## config.mk

```make
export PLATFORM = ihp-sg13g2
export DESIGN_NAME = clb_ccff_loader
export DESIGN_NICKNAME = d
export VERILOG_FILES = /design/src/rtl/clb_cfg_pkg.sv /design/src/rtl/clb_ccff_loader.sv
export SDC_FILE = /design/constraint.sdc
export NUM_CORES = 1
export LEC_CHECK = 0
export BUFFER_PORTS_ARGS = -buffer_cell sg13g2_buf_2
export CAP_MARGIN = 0
export CORE_ASPECT_RATIO = 0.6
export CORE_MARGIN = 20
export CORE_UTILIZATION = 42
export DETAILED_ROUTE_END_ITERATION = 6
export PLACE_DENSITY = 0.72
export SLEW_MARGIN = 20
export SYNTH_ARGS = -nofsm -noshare
export SYNTH_HDL_FRONTEND = slang
export SYNTH_SLANG_ARGS = --single-unit
```

## constraint.sdc

```tcl
create_clock -name prog_clk -period 1 [get_ports prog_clk]
set_clock_uncertainty 0.1 [all_clocks]
set_input_delay 0.1 -clock prog_clk [delete_from_list [all_inputs] [get_ports prog_clk]]
set_output_delay 0.1 -clock prog_clk [all_outputs]
set_load 0.1 [all_outputs]
```

## src/rtl/clb_cfg_pkg.sv

```systemverilog
// Shared definitions for the CLB configuration-chain loader: FSM state type,
// default word width and the per-tile chain lengths.
package clb_cfg_pkg;

    typedef enum logic [2:0] {
        ST_IDLE  = 3'd0,
        ST_FETCH = 3'd1,
        ST_SHIFT = 3'd2,
        ST_FLUSH = 3'd3,
        ST_DONE  = 3'd4
    } state_t;

    localparam int CFG_WORD_W          = 8;
    localparam int CLB_CHAIN_LEN       = 64;
    localparam int CLB_CHAIN_LEN_SMALL = 20;

endpackage

```

## src/rtl/clb_ccff_loader.sv

```systemverilog
// Word-to-serial loader for one CLB ccff chain: serialises config words onto
// ccff_head while capturing the old chain contents from ccff_tail as readback words.
module clb_ccff_loader
    import clb_cfg_pkg::*;
#(
    parameter  int CHAIN_LEN = CLB_CHAIN_LEN,
    parameter  int WORD_W    = CFG_WORD_W,
    localparam int CNT_W     = $clog2(CHAIN_LEN + 1)
) (
    input  logic              prog_clk,
    input  logic              reset,
    input  logic              start,
    input  logic [WORD_W-1:0] cfg_data,
    input  logic              cfg_valid,
    output logic              cfg_ready,
    output logic              ccff_head,
    output logic              ccff_en,
    input  logic              ccff_tail,
    output logic [WORD_W-1:0] rb_data,
    output logic              rb_valid,
    input  logic              rb_ready,
    output logic              busy,
    output logic              done,
    output logic [CNT_W-1:0]  bit_count
);

    localparam int IDX_W = $clog2(WORD_W);

    state_t            state_reg, state_next;
    logic [WORD_W-1:0] data_reg;
    logic [WORD_W-1:0] rb_reg;
    logic [IDX_W-1:0]  idx_reg;
    logic [IDX_W-1:0]  last_reg, last_next;
    logic [CNT_W-1:0]  bit_count_reg;
    logic [31:0]       remain;
    logic              accept;
    logic              shifting;

    assign accept   = (state_reg == ST_FETCH) && cfg_valid;
    assign shifting = (state_reg == ST_SHIFT);

    // Index of the last bit to shift for this word: a short final word stops early.
    always_comb begin
        remain = 32'(CHAIN_LEN) - 32'(bit_count_reg);
        if (remain < 32'(WORD_W)) begin
            last_next = IDX_W'(remain - 32'd1);
        end else begin
            last_next = IDX_W'(WORD_W - 1);
        end
    end

    always_comb begin
        state_next = state_reg;
        case (state_reg)
            ST_IDLE:  if (start) state_next = ST_FETCH;
            ST_FETCH: if (cfg_valid) state_next = ST_SHIFT;
            ST_SHIFT: if (idx_reg == last_reg) state_next = ST_FLUSH;
            ST_FLUSH: begin
                if (rb_ready) begin
                    state_next = (bit_count_reg == CNT_W'(CHAIN_LEN)) ? ST_DONE : ST_FETCH;
                end
            end
            ST_DONE:  state_next = ST_IDLE;
            default:  state_next = ST_IDLE;
        endcase
    end

    always_ff @(posedge prog_clk) begin
        if (reset) begin
            state_reg     <= ST_IDLE;
            data_reg      <= '0;
            idx_reg       <= '0;
            last_reg      <= '0;
            bit_count_reg <= '0;
        end else begin
            state_reg <= state_next;
            if ((state_reg == ST_IDLE) && start) begin
                bit_count_reg <= '0;
            end
            if (accept) begin
                data_reg <= cfg_data;
                idx_reg  <= '0;
                last_reg <= last_next;
            end
            if (shifting) begin
                data_reg      <= data_reg >> 1;
                idx_reg       <= idx_reg + 1'b1;
                bit_count_reg <= bit_count_reg + 1'b1;
            end
        end
    end

    // Each readback bit captures the tail only on its own shift slot, so unused
    // high bits of a short word keep the zero written at accept time.
    for (genvar gi = 0; gi < WORD_W; gi++) begin : g_rb
        always_ff @(posedge prog_clk) begin
            if (reset) begin
                rb_reg[gi] <= 1'b0;
            end else if (accept) begin
                rb_reg[gi] <= 1'b0;
            end else if (shifting && (idx_reg == IDX_W'(gi))) begin
                rb_reg[gi] <= ccff_tail;
            end
        end
    end

    // Chain enable comes purely from the state register to keep the ICG enable glitch-free.
    assign ccff_en   = (state_reg == ST_SHIFT);
    assign ccff_head = data_reg[0];
    assign cfg_ready = (state_reg == ST_FETCH);
    assign rb_valid  = (state_reg == ST_FLUSH);
    assign rb_data   = rb_reg;
    assign busy      = (state_reg != ST_IDLE);
    assign done      = (state_reg == ST_DONE);
    assign bit_count = bit_count_reg;

endmodule

```

==> summary.txt, run 1 <==
Cells and area
  – Filler Cell Count: 369
  – Share of layout cells above drive strength 1: 32.0%
  – Fin util: 67.5%
  – N_diodes: 0
  – Area growth, synth to finish: 50.6%
  – Fin nets: 346
  – Non-Filler Instances: 337
  – Register area: 1590 um^2
  – Commonest non-fill, non-tap cell in the layout: buf_1
  – Most frequent cells in the layout: buf_1, buf_2, tiehi, o21ai_1, dfrbpq_1
  – Multi-input logic area: 1570 um^2
  – Fin area: 4910 um^2

Yosys
  – Ys flop type: dfrbpq_1
  – Sequential element share of the synthesized area: 48.1%
  – #FFs+latches synth: 32
  – Synth top area cells: dfrbpq_1, mux2_1, o21ai_1
  – Largest area contributor in the netlist: dfrbpq_1
  – Synth Warn #: 1
  – Mapped Cells: 196
  – Synthesized area per cell: 16.6 um^2
  – Post-Syn Area: 3260 um^2
  – Top cell type's share of synthesized area: 48.1%
  – Cell variety after synth: 30

GRT
  – GR Overflow Total: 0
  – Vias in the first global route: 1870
  – Metal3 usage: 10.8%
  – GRT Total Usage: 6.51%
  – Grt Metal2 use: 15.8%
  – Largest net degree at the start of global routing: 9
  – Global-route wire length before repair: 12100 um
  – Initial antenna violation count: 0
  – Metal4 Use GR: 0%
  – Most Crowded Layer GR: Metal2

Min path
  – Worst hold path endpoint: state_reg[1]$_SDFFE_PP0P_
  – Worst Hold Class: in2reg
  – Hold path cells: 4
  – HP Start: rb_ready

Clock network
  – CTS tree: built
  – Root Driver: buf_4
  – Clock transition at path regs: 0.04 ns
  – Clock Latency Late Sink: 0.23 ns
  – CTS buffer count: 9
  – Clock Tree Buf Depth: 2
  – Clk sinks: 32
  – Number of H-tree levels: 3

Critical path
  – Critical Path RT: 1.01 ns
  – RR Endpoint: rb_data[3]$_SDFFE_PP0P_
  – Critical Path Slowest Stage Cell: dfrbpq_2
  – CP top delay family: simple AND/OR/NAND/NOR gates
  – Crit start category: register
  – WP depth: 6
  – Critical Path Source: state_reg[2]$_SDFFE_PP0P_
  – Crit path largest cell delay: 0.21 ns
  – Reg2Reg Launch Point: state_reg[2]$_SDFFE_PP0P_
  – Crit end category: register
  – CP arrival: 1.20 ns
  – Setup CP Type: reg2reg
  – Setup slack, reg-to-reg: -0.19 ns
  – Crit-path cells: nor2_2, buf_8, buf_1, nand4_1, mux2_1, and2_1
  – Critical Path Fanout Max: 6
  – Crit path buffers/inverters: 2
  – Reg2reg path depth: 6

Routing
  – DRC: 0
  – Post-Route WL: 7890 um
  – Via density: 5.52
  – Metal2 Routed Length: 4040 um
  – Metal3 wire len: 3460 um
  – Metal4 routed WL: 368 um
  – WL per Instance: 23.4 um
  – Routed Antenna Nets: 0
  – Drt pass-1 iters: 4
  – Via Count: 1859
  – Initial drt markers: 129

Status
  – Failing checks: setup timing
  – Run status: finished with violations

Place
  – Buffers on Ports: 34
  – Final HPWL DP: 5480 um
  – Routability cong.: 0.488
  – Placed Area: 4290 um^2
  – Dpl cells: 298

Floorplanning
  – Die ar.: 16600 um^2
  – Ports: 35
  – Row count: 17
  – Vert. Die Dim: 108 um
  – CORE AREA: 7280 um^2
  – Initial Utilization: 44.8%
  – Die width: 154 um
  – Tap cells: 0

STA
  – Final setup fails: 34
  – Worst Tran Pin Value: 0.219 ns
  – Final hold vios: 0
  – Post-route minimum period: 1.19 ns
  – Max-fanout violation count: 0
  – Worst hold margin: 0.0508 ns
  – Fmax: 839 MHz
  – Slew HR: 91.3%
  – Tcrit/Tclk final: 119%
  – Unrepaired setup endpoints after global routing: yes
  – Final Max Tran Viols: 0
  – Slack of the critical path: -0.192 ns

Run
  – Max-Cap Viols: 0

Pwr
  – Maximum vdd ir drop: 8.71 mV
  – Leakage power: 184 nW
  – Pwr dens: 654 nW/um^2
  – Total power: 3.21 mW
==> power by group <==
part	switching, mW	total [mW]	internal, mW
Combinational	0.325	0.628	0.302
Sequential	0.0258	1.84	1.81
Clock	0.336	0.743	0.407
==> metal layers <==
layer,part of all wire (%),vias to the layer above
Metal1,-,965
Metal2,51,807
Metal3,44,83
Metal4,4.7,4
Metal5,0.39,-
==> cell type report <==
class,instances,area share [%]
tie,32,4.73
timing repair buffer,106,26.1
inverter,8,1.22
clock buffer,16,3.69
multi-input combinational,143,32.0
sequential,32,32.3
==> cell usage after synthesis (all sizes together) (8+ instances only) <==
cell and instances:
a21oi 15, nand2 10, mux2 11, dfrbpq 32, nor3 8, nor2 8, nand3 10, buf 12
o21ai 22, nand3b 9, and2 16, inv 8
==> logic make-up (layout without fill, tap and decap cells) <==
logic type      count (synthesis)  in the layout  synth area share [%]
simple gates                   84             84                  24.6
buf+inv                        20            130                  6.40
compound gates                 44             44                  12.8
mux                            11             11                  6.12
other cells                     1             32                 0.222
flops                          32             32                  48.1
xor+xnor                        4              4                  1.78
==> how the worst max path moves through the flow <==
stage | to | slack (ns)
4_1_cts | ccff_en | -0.14
5_1_grt | rb_data[3]$_SDFFE_PP0P_ | -0.27
3_5_place_dp | data_reg[5]$_SDFFE_PP0P_ | -0.07
3_3_place_gp | bit_count[4]$_SDFFE_PP0P_ | -0.07
6_report | rb_data[3]$_SDFFE_PP0P_ | -0.19
2_1_floorplan | bit_count[4]$_SDFFE_PP0P_ | -0.21
==> tightest hold or removal path, cell delays in order <==
cell     delay, ns
buf_2         0.06
nand2_1       0.05
a22oi_1       0.08
nor3_1        0.05
==> stage by stage <==
step	worst slack [ns]	setup TNS, ns
finish	-0.192	-3.82
global route	-0.269	-6.18
CTS	-0.139	-2.27
detailed placement	-0.0723	-0.681
global placement	-0.0700	-0.282
floorplan	-0.209	-0.875
==> repair_timing <==
action / 4_1_cts / 5_1_grt
hold endpoints to repair: 3 / 0
setup endpoints to repair: 36 / 39
gates resized for setup: 21 / 26
hold buffers: 2 / 0
setup buffers: 13 / 12
pin swaps: 11 / 18
No activity file was read; power rests on OpenSTA's default activity.
==> run 2: changes to the inputs <==
--- a/config.mk
+++ b/config.mk
@@ -11,7 +11,7 @@
 export CORE_MARGIN = 20
 export CORE_UTILIZATION = 42
 export DETAILED_ROUTE_END_ITERATION = 6
-export PLACE_DENSITY = 0.72
+export PLACE_DENSITY = 0.66
 export SLEW_MARGIN = 20
 export SYNTH_ARGS = -nofsm -noshare
 export SYNTH_HDL_FRONTEND = slang
==> run 2 against run 1 <==
The flow still finishes with violations (setup timing). Routed wire length down 2.2%. Final area up 3.8%. Fmax grew 1.6%. Final cell count is 2.7% higher. Worst setup slack improved by 0.019 ns. Flip-flop and latch count did not move. Die area unchanged. Register-to-register slack improved by 0.05 ns. Combinational power rose by 5.9%. Global-route usage rose by 0.083 points. Sequential power about the same. Highest routed layer is now Metal4.
==> summary.txt, run 2 (same netlist as run 1, synthesis figures left out) <==
Cells and area
  – Area growth, synth to finish: 56.3% (was 50.6%)
  – N_diodes: 0 (unchanged)
  – Commonest non-fill, non-tap cell in the layout: buf_1 (unchanged)
  – Fin nets: 356 (was 346)
  – Fin area: 5100 um^2 (was 4910 um^2)
  – Most frequent cells in the layout: buf_1, buf_2, tiehi, o21ai_1, dfrbpq_1 (unchanged)
  – Share of layout cells above drive strength 1: 32.7% (was 32.0%)

Routing
  – Via density: 5.31 (was 5.52)
  – DRC: 0 (unchanged)
  – WL per Instance: 22.3 um (was 23.4 um)
  – Initial drt markers: 82 (was 129)
  – Drt pass-1 iters: 4 (unchanged)
  – Routed Antenna Nets: 0 (unchanged)
  – Post-Route WL: 7720 um (was 7890 um)
  – Via Count: 1837 (was 1859)

GRT
  – GR Overflow Total: 0 (unchanged)
  – Global-route wire length before repair: 12300 um (was 12100 um)
  – Grt Metal2 use: 16.8% (was 15.8%)
  – Most Crowded Layer GR: Metal2 (unchanged)
  – Vias in the first global route: 1901 (was 1870)
  – Largest net degree at the start of global routing: 9 (unchanged)
  – GRT Total Usage: 6.60% (was 6.51%)
  – Metal4 Use GR: 0% (unchanged)
  – Initial antenna violation count: 0 (unchanged)
  – Metal3 usage: 10.4% (was 10.8%)

STA
  – Final setup fails: 35 (was 34)
  – Unrepaired setup endpoints after global routing: yes (unchanged)
  – Worst Tran Pin Value: 0.221 ns (was 0.219 ns)
  – Setup TNS: -3.39 ns (was -3.82 ns)
  – Final hold vios: 0 (unchanged)
  – Max-fanout violation count: 0 (unchanged)
  – Final Max Tran Viols: 0 (unchanged)
  – Fmax: 852 MHz (was 839 MHz)
  – Tcrit/Tclk final: 117% (was 119%)
  – Slack of the critical path: -0.174 ns (was -0.192 ns)
  – Post-route minimum period: 1.17 ns (was 1.19 ns)
  – Slew HR: 91.2% (was 91.3%)

Critical path
  – Most Frequent Cell on Critical Path: buf_8
  – Critical Path RT: 0.80 ns (was 1.01 ns)
  – Crit path largest cell delay: 0.20 ns (was 0.21 ns)
  – Crit end category: primary output (was register)
  – Critical Path Slowest Stage Cell: dfrbpq_2 (unchanged)
  – CP top delay family: buffers and inverters (was simple AND/OR/NAND/NOR gates)
  – Critical Path Fanout Max: 4 (was 6)
  – Reg2reg path depth: 8 (was 6)
  – Crit path buffers/inverters: 4 (was 2)
  – Crit start category: register (unchanged)
  – CP arrival: 0.97 ns (was 1.20 ns)
  – Crit-path cells: buf_8, nor2b_2, buf_8, and2_2, buf_8, buf_16 (was nor2_2, buf_8, buf_1, nand4_1, mux2_1, and2_1)
  – WP depth: 6 (unchanged)
  – Setup CP Type: reg2out (was reg2reg)

Clock network
  – Root Driver: buf_4 (unchanged)
  – CTS tree: built (unchanged)
  – Clk sinks: 32 (unchanged)
  – Clock transition at path regs: 0.04 ns (about the same)
  – Number of H-tree levels: 3 (unchanged)
  – Clock Latency Late Sink: 0.23 ns (about the same)
  – Clock Tree Buf Depth: 2 (unchanged)
  – CTS buffer count: 9 (unchanged)

Floorplanning
  – Vert. Die Dim: 108 um (unchanged)
  – Initial Utilization: 44.8% (unchanged)
  – CORE AREA: 7280 um^2 (unchanged)
  – Die width: 154 um (unchanged)
  – Tap cells: 0 (unchanged)
  – Ports: 35 (unchanged)
  – Die ar.: 16600 um^2 (unchanged)
  – Row count: 17 (unchanged)

Place
  – Routability cong.: 0.485 (was 0.488)
  – Final HPWL DP: 5540 um (was 5480 um)
  – Buffers on Ports: 34 (unchanged)
  – Placed Area: 4410 um^2 (was 4290 um^2)

Pwr
  – Leakage power: 181 nW (was 184 nW)
  – Pwr dens: 635 nW/um^2 (was 654 nW/um^2)
  – Maximum vdd ir drop: 9.98 mV (was 8.71 mV)

Status
  – Run status: finished with violations (unchanged)
  – Failing checks: setup timing (unchanged)

Min path
  – Hold path cells: 3 (was 4)
  – Worst Hold Class: in2reg (unchanged)

Run
  – Max-Cap Viols: 0 (unchanged)
==> run 2: changes by cell type in the layout (fill, tap and decap cells not counted), moves of 2 or more <==
cell	previous run	this run
buf_2	42	40
buf_1	47	50
buf_8	15	19
buf_4	12	15
==> run 2: timing repair <==
action | CTS | global route
endpoints found under the setup margin | 30 | 40
setup buffers | 22 | 5
hold buffers | 2 | 0
endpoints found under the hold margin | 3 | 0
pin swaps | 27 | 13
resized for setup | 36 | 13
==> run 2: where the power goes <==
part	switching (mW)	internal, mW
logic	0.332	0.333
registers	0.0270	1.81
clock network	0.336	0.396
total	0.695	2.54
==> run 2: final timing paths <==
| kind | start | endpoint | slack [ns] |
|---|---|---|---|
| max | state_reg[2]$_SDFFE_PP0P_ | rb_valid | -0.17 |
| min | start | bit_count[3]$_SDFFE_PP0P_ | 0.05 |
| max reg2reg | state_reg[2]$_SDFFE_PP0P_ | last_reg[0]$_SDFFE_PP0P_ | -0.14 |
| min reg2reg | data_reg[7]$_SDFFE_PP0P_ | data_reg[7]$_SDFFE_PP0P_ | 0.21 |
==> run 2: per-stage QoR <==
stage	setup slack, ns	std cells	utilization (%)	hold slack, ns	total power, mW
final	-0.174	346	70.1	0.0510	3.24
after floorplan	-0.209	227	-	0.0867	2.19
after CTS	-0.147	341	68.5	0.0158	3.21
after global routing	-0.235	346	70.1	0.0445	3.35
after detailed placement	-0.0808	304	60.5	0.196	2.37
after global placement	-0.0380	304	60.5	0.190	2.37
==> run 2: final cells by class <==
cell class | count | area, um^2
timing repair buffer | 116 | 1480
fill | 337 | 2180
clock buffer | 15 | 174
multi-input combinational | 143 | 1570
sequential | 32 | 1590
inverter | 8 | 63.5
tie | 32 | 232
==> run 2: metal layers <==
layer,routed length [um],vias up,share of wire [%]
Metal3,3380,27,44
Metal4,121,0,1.6
Metal5,0,-,0
Metal2,4220,826,55
Metal1,-,984,-
==> run 2: tightest hold or removal path, cell delays in order <==
cell      delay [ns]
buf_2           0.06
buf_1           0.10
a221oi_1        0.09
==> run 3: changes to the inputs <==
--- a/config.mk
+++ b/config.mk
@@ -5,6 +5,7 @@
 export SDC_FILE = /design/constraint.sdc
 export NUM_CORES = 1
 export LEC_CHECK = 0
+export ABC_AREA = 1
 export BUFFER_PORTS_ARGS = -buffer_cell sg13g2_buf_2
 export CAP_MARGIN = 0
 export CORE_ASPECT_RATIO = 0.6
==> run 3 against run 2 <==
The flow still finishes with violations (setup timing). Core utilization fell by 0.44 points. Die area shrank 2.4%. Largest cell class unchanged. Sequential power is 21% higher. Via count down 2.9%. Total power grew 67%. Critical path type unchanged. Combinational power rose to 3.7 times the previous value. Non-clock buffer count shrank 13. Synthesized cell count is 10% higher. Final cell count increased by 4.3%. Clock-buffer cell count rose by 1. Worst setup slack improved by 0.043 ns. Flip-flop and latch count unchanged. Critical endpoint is now ccff_en.
==> summary.txt, run 3 <==
Yosys
  – Mapped Cells: 216 (was 196)
  – Simple-Gate Fraction of Synth Area: 28.3% (was 24.6%)
  – Post-synthesis xor/xnor area fraction: 1.38% (was 1.78%)
  – Synth top area cells: dfrbpq_1, a21oi_1, nor2_1 (was dfrbpq_1, mux2_1, o21ai_1)
  – Top-count cell post-synth: dfrbpq_1 (unchanged)
  – Fraction of synthesized area in multiplexers: 0% (was 6.12%)
  – Post-Syn Area: 3150 um^2 (was 3260 um^2)
  – Largest family of logic cells by synthesized area: simple AND/OR/NAND/NOR gates (unchanged)
  – Ys flop type: dfrbpq_1 (unchanged)
  – Synthesized area per cell: 14.6 um^2 (was 16.6 um^2)
  – Synth Warn #: 1 (unchanged)
  – Largest area contributor in the netlist: dfrbpq_1 (unchanged)
  – #FFs+latches synth: 32 (unchanged)
  – Top cells by count, synth: dfrbpq_1, a21oi_1, nor2_1 (was dfrbpq_1, o21ai_1, and2_1)
  – Cell variety after synth: 22 (was 30)
  – Sequential element share of the synthesized area: 49.8% (was 48.1%)
  – Top cell type's share of synthesized area: 49.8% (was 48.1%)
  – Compound-Gate Fraction of Synth Area: 13.8% (was 12.8%)

Routing
  – DRC: 0 (unchanged)
  – Drt pass-1 iters: 4 (unchanged)
  – Via Count: 1784 (was 1837)
  – Routed Antenna Nets: 0 (unchanged)
  – Via density: 4.94 (was 5.31)
  – Initial drt markers: 51 (was 82)
  – Post-Route WL: 6760 um (was 7720 um)
  – WL per Instance: 18.7 um (was 22.3 um)

Critical path
  – Setup CP Type: reg2out (unchanged)
  – Crit path buffers/inverters: 4 (unchanged)
  – CP top delay family: buffers and inverters (unchanged)
  – Crit-path cells: nor2_2, nand2_2, buf_4, inv_4, buf_8, buf_16 (was buf_8, nor2b_2, buf_8, and2_2, buf_8, buf_16)
  – Crit path largest cell delay: 0.21 ns (was 0.20 ns)
  – Critical Path Fanout Max: 6 (was 4)
  – Reg2reg path depth: 8 (unchanged)
  – Crit end category: primary output (unchanged)
  – Crit start category: register (unchanged)
  – Critical Path Slowest Stage Cell: dfrbpq_2 (unchanged)
  – CP arrival: 0.93 ns (was 0.97 ns)
  – WP depth: 6 (unchanged)
  – Critical Path RT: 0.80 ns (about the same)

Cells and area
  – N_diodes: 0 (unchanged)
  – Area growth, synth to finish: 58.2% (was 56.3%)
  – Share of layout cells above drive strength 1: 36.0% (was 32.7%)
  – Multi-input logic area: 1580 um^2 (was 1570 um^2)
  – Register area: 1580 um^2 (was 1590 um^2)
  – Filler Cell Count: 349 (was 337)
  – Non-Filler Instances: 361 (was 346)
  – Commonest non-fill, non-tap cell in the layout: buf_1 (unchanged)
  – Most frequent cells in the layout: buf_1, buf_2, tiehi, dfrbpq_1, a21oi_1 (was buf_1, buf_2, tiehi, o21ai_1, dfrbpq_1)
  – Fin nets: 370 (was 356)

Place
  – Dpl cells: 319 (was 304)
  – Pre-CTS WS: -0.0861 ns (was -0.0808 ns)
  – Buffers on Ports: 34 (unchanged)
  – Final HPWL DP: 4900 um (was 5540 um)
  – Routability cong.: 0.500 (was 0.485)

Floorplanning
  – Row count: 17 (unchanged)
  – Tap cells: 0 (unchanged)
  – CORE AREA: 7160 um^2 (was 7280 um^2)
  – Ports: 35 (unchanged)
  – Die ar.: 16300 um^2 (was 16600 um^2)
  – Initial Utilization: 44.0% (was 44.8%)
  – Vert. Die Dim: 107 um (was 108 um)
  – Die width: 152 um (was 154 um)

Status
  – Failing checks: setup timing (unchanged)
  – Run status: finished with violations (unchanged)

STA
  – Slew HR: 89.8% (was 91.2%)
  – Final Max Tran Viols: 0 (unchanged)
  – Final setup fails: 35 (unchanged)
  – Worst Tran Pin Value: 0.257 ns (was 0.221 ns)
  – Unrepaired setup endpoints after global routing: yes (unchanged)
  – Max-fanout violation count: 0 (unchanged)
  – Tcrit/Tclk final: 113% (was 117%)
  – Post-route minimum period: 1.13 ns (was 1.17 ns)
  – Final hold vios: 0 (unchanged)
  – Fmax: 884 MHz (was 852 MHz)
  – Slack of the critical path: -0.131 ns (was -0.174 ns)

Min path
  – Worst Hold Class: in2reg (unchanged)
  – Hold path cells: 3 (unchanged)

GRT
  – GRT Total Usage: 5.96% (was 6.60%)
  – GR Overflow Total: 0 (unchanged)
  – Vias in the first global route: 1851 (was 1901)
  – Global-route wire length before repair: 10600 um (was 12300 um)
  – Largest net degree at the start of global routing: 9 (unchanged)
  – Initial antenna violation count: 0 (unchanged)

Clock network
  – Clock transition at path regs: 0.04 ns (about the same)
  – Number of H-tree levels: 3 (unchanged)
  – Clk sinks: 32 (unchanged)
  – Clock Latency Late Sink: 0.22 ns (was 0.23 ns)
  – CTS tree: built (unchanged)
  – CTS buffer count: 9 (unchanged)
  – Clock Tree Buf Depth: 2 (unchanged)
  – Root Driver: buf_4 (unchanged)

Pwr
  – Maximum vdd ir drop: 10.2 mV (was 9.98 mV)
  – Pwr dens: 1090 nW/um^2 (was 635 nW/um^2)
  – Leakage power: 173 nW (was 181 nW)

Run
  – Max-Cap Viols: 0 (unchanged)
==> run 3: cell count changes after synthesis, moves of 10 or more <==
cell,previous run,this run
a21oi_1,15,31
mux2_1,11,0
nand2_1,9,22
and2_1,16,0
inv_1,8,23
nor2_1,6,24
nor2b_1,6,16
==> run 3: cell type report <==
| class | count | area share, % |
|---|---|---|
| clock buffer | 16 | 3.64 |
| timing repair buffer | 103 | 24.9 |
| multi-input combinational | 154 | 31.7 |
| inverter | 24 | 3.31 |
| sequential | 32 | 31.8 |
| tie | 32 | 4.66 |
==> run 3: layer usage <==
layer	routed length, um	vias up	track usage, %
Metal1	-	997	-
Metal2	3520	772	14.1
Metal3	3150	15	10.3
Metal4	96	0	0
Metal5	0	-	0
==> run 3: report_power, final <==
part	switching [mW]	total, mW	internal [mW]
combinational	1.30	2.45	1.15
sequential	0.129	2.22	2.09
clock	0.326	0.733	0.407
total	1.75	5.41	3.65
==> run 3: through the flow <==
step | cell area, um^2 | utilization [%] | total power, mW | setup TNS (ns) | hold WS [ns]
global placement | 4080 | 57.0 | 3.96 | -0.630 | 0.183
finish | 4980 | 69.6 | 5.41 | -2.58 | 0.0364
detailed placement | 4080 | 57.0 | 3.98 | -1.04 | 0.184
floorplan | 3400 | - | 3.39 | -12.89 | 0.111
global route | 4980 | 69.6 | 5.68 | -4.66 | 0.0138
CTS | 4630 | 64.7 | 5.02 | -2.00 | 0.00692
==> run 3: worst min-delay path, stage by stage <==
cell and delay (ns):
buf_2 0.11, nor2_2 0.08, nor3_2 0.04
==> run 3: repair_timing <==
item / in CTS / in global routing
pin swaps: 13 / 13
hold buffers: 9 / 0
setup buffers: 10 / 12
hold endpoints to repair: 11 / 0
setup endpoints to repair: 36 / 39
resized for setup: 29 / 51
==> run 3: worst paths after layout <==
| kind | slack (ns) | to | startpoint |
|---|---|---|---|
| max reg2reg | -0.13 | bit_count[6]$_SDFFE_PP0P_ | state_reg[0]$_SDFFE_PP0P_ |
| max | -0.13 | ccff_en | state_reg[0]$_SDFFE_PP0P_ |
| min | 0.04 | rb_data[0]$_SDFFE_PP0P_ | ccff_tail |
| min reg2reg | 0.19 | data_reg[7]$_SDFFE_PP0P_ | data_reg[7]$_SDFFE_PP0P_ |
==> run 3: cell families (layout without fill, tap and decap cells) <==
family,Yosys count,in the layout
buffers and inverters,29,143
other,1,32
xor gates and xnor gates,3,3
and+or+nand+nor,103,103
AOI/OAI and AO/OA,48,48
DFF,32,32
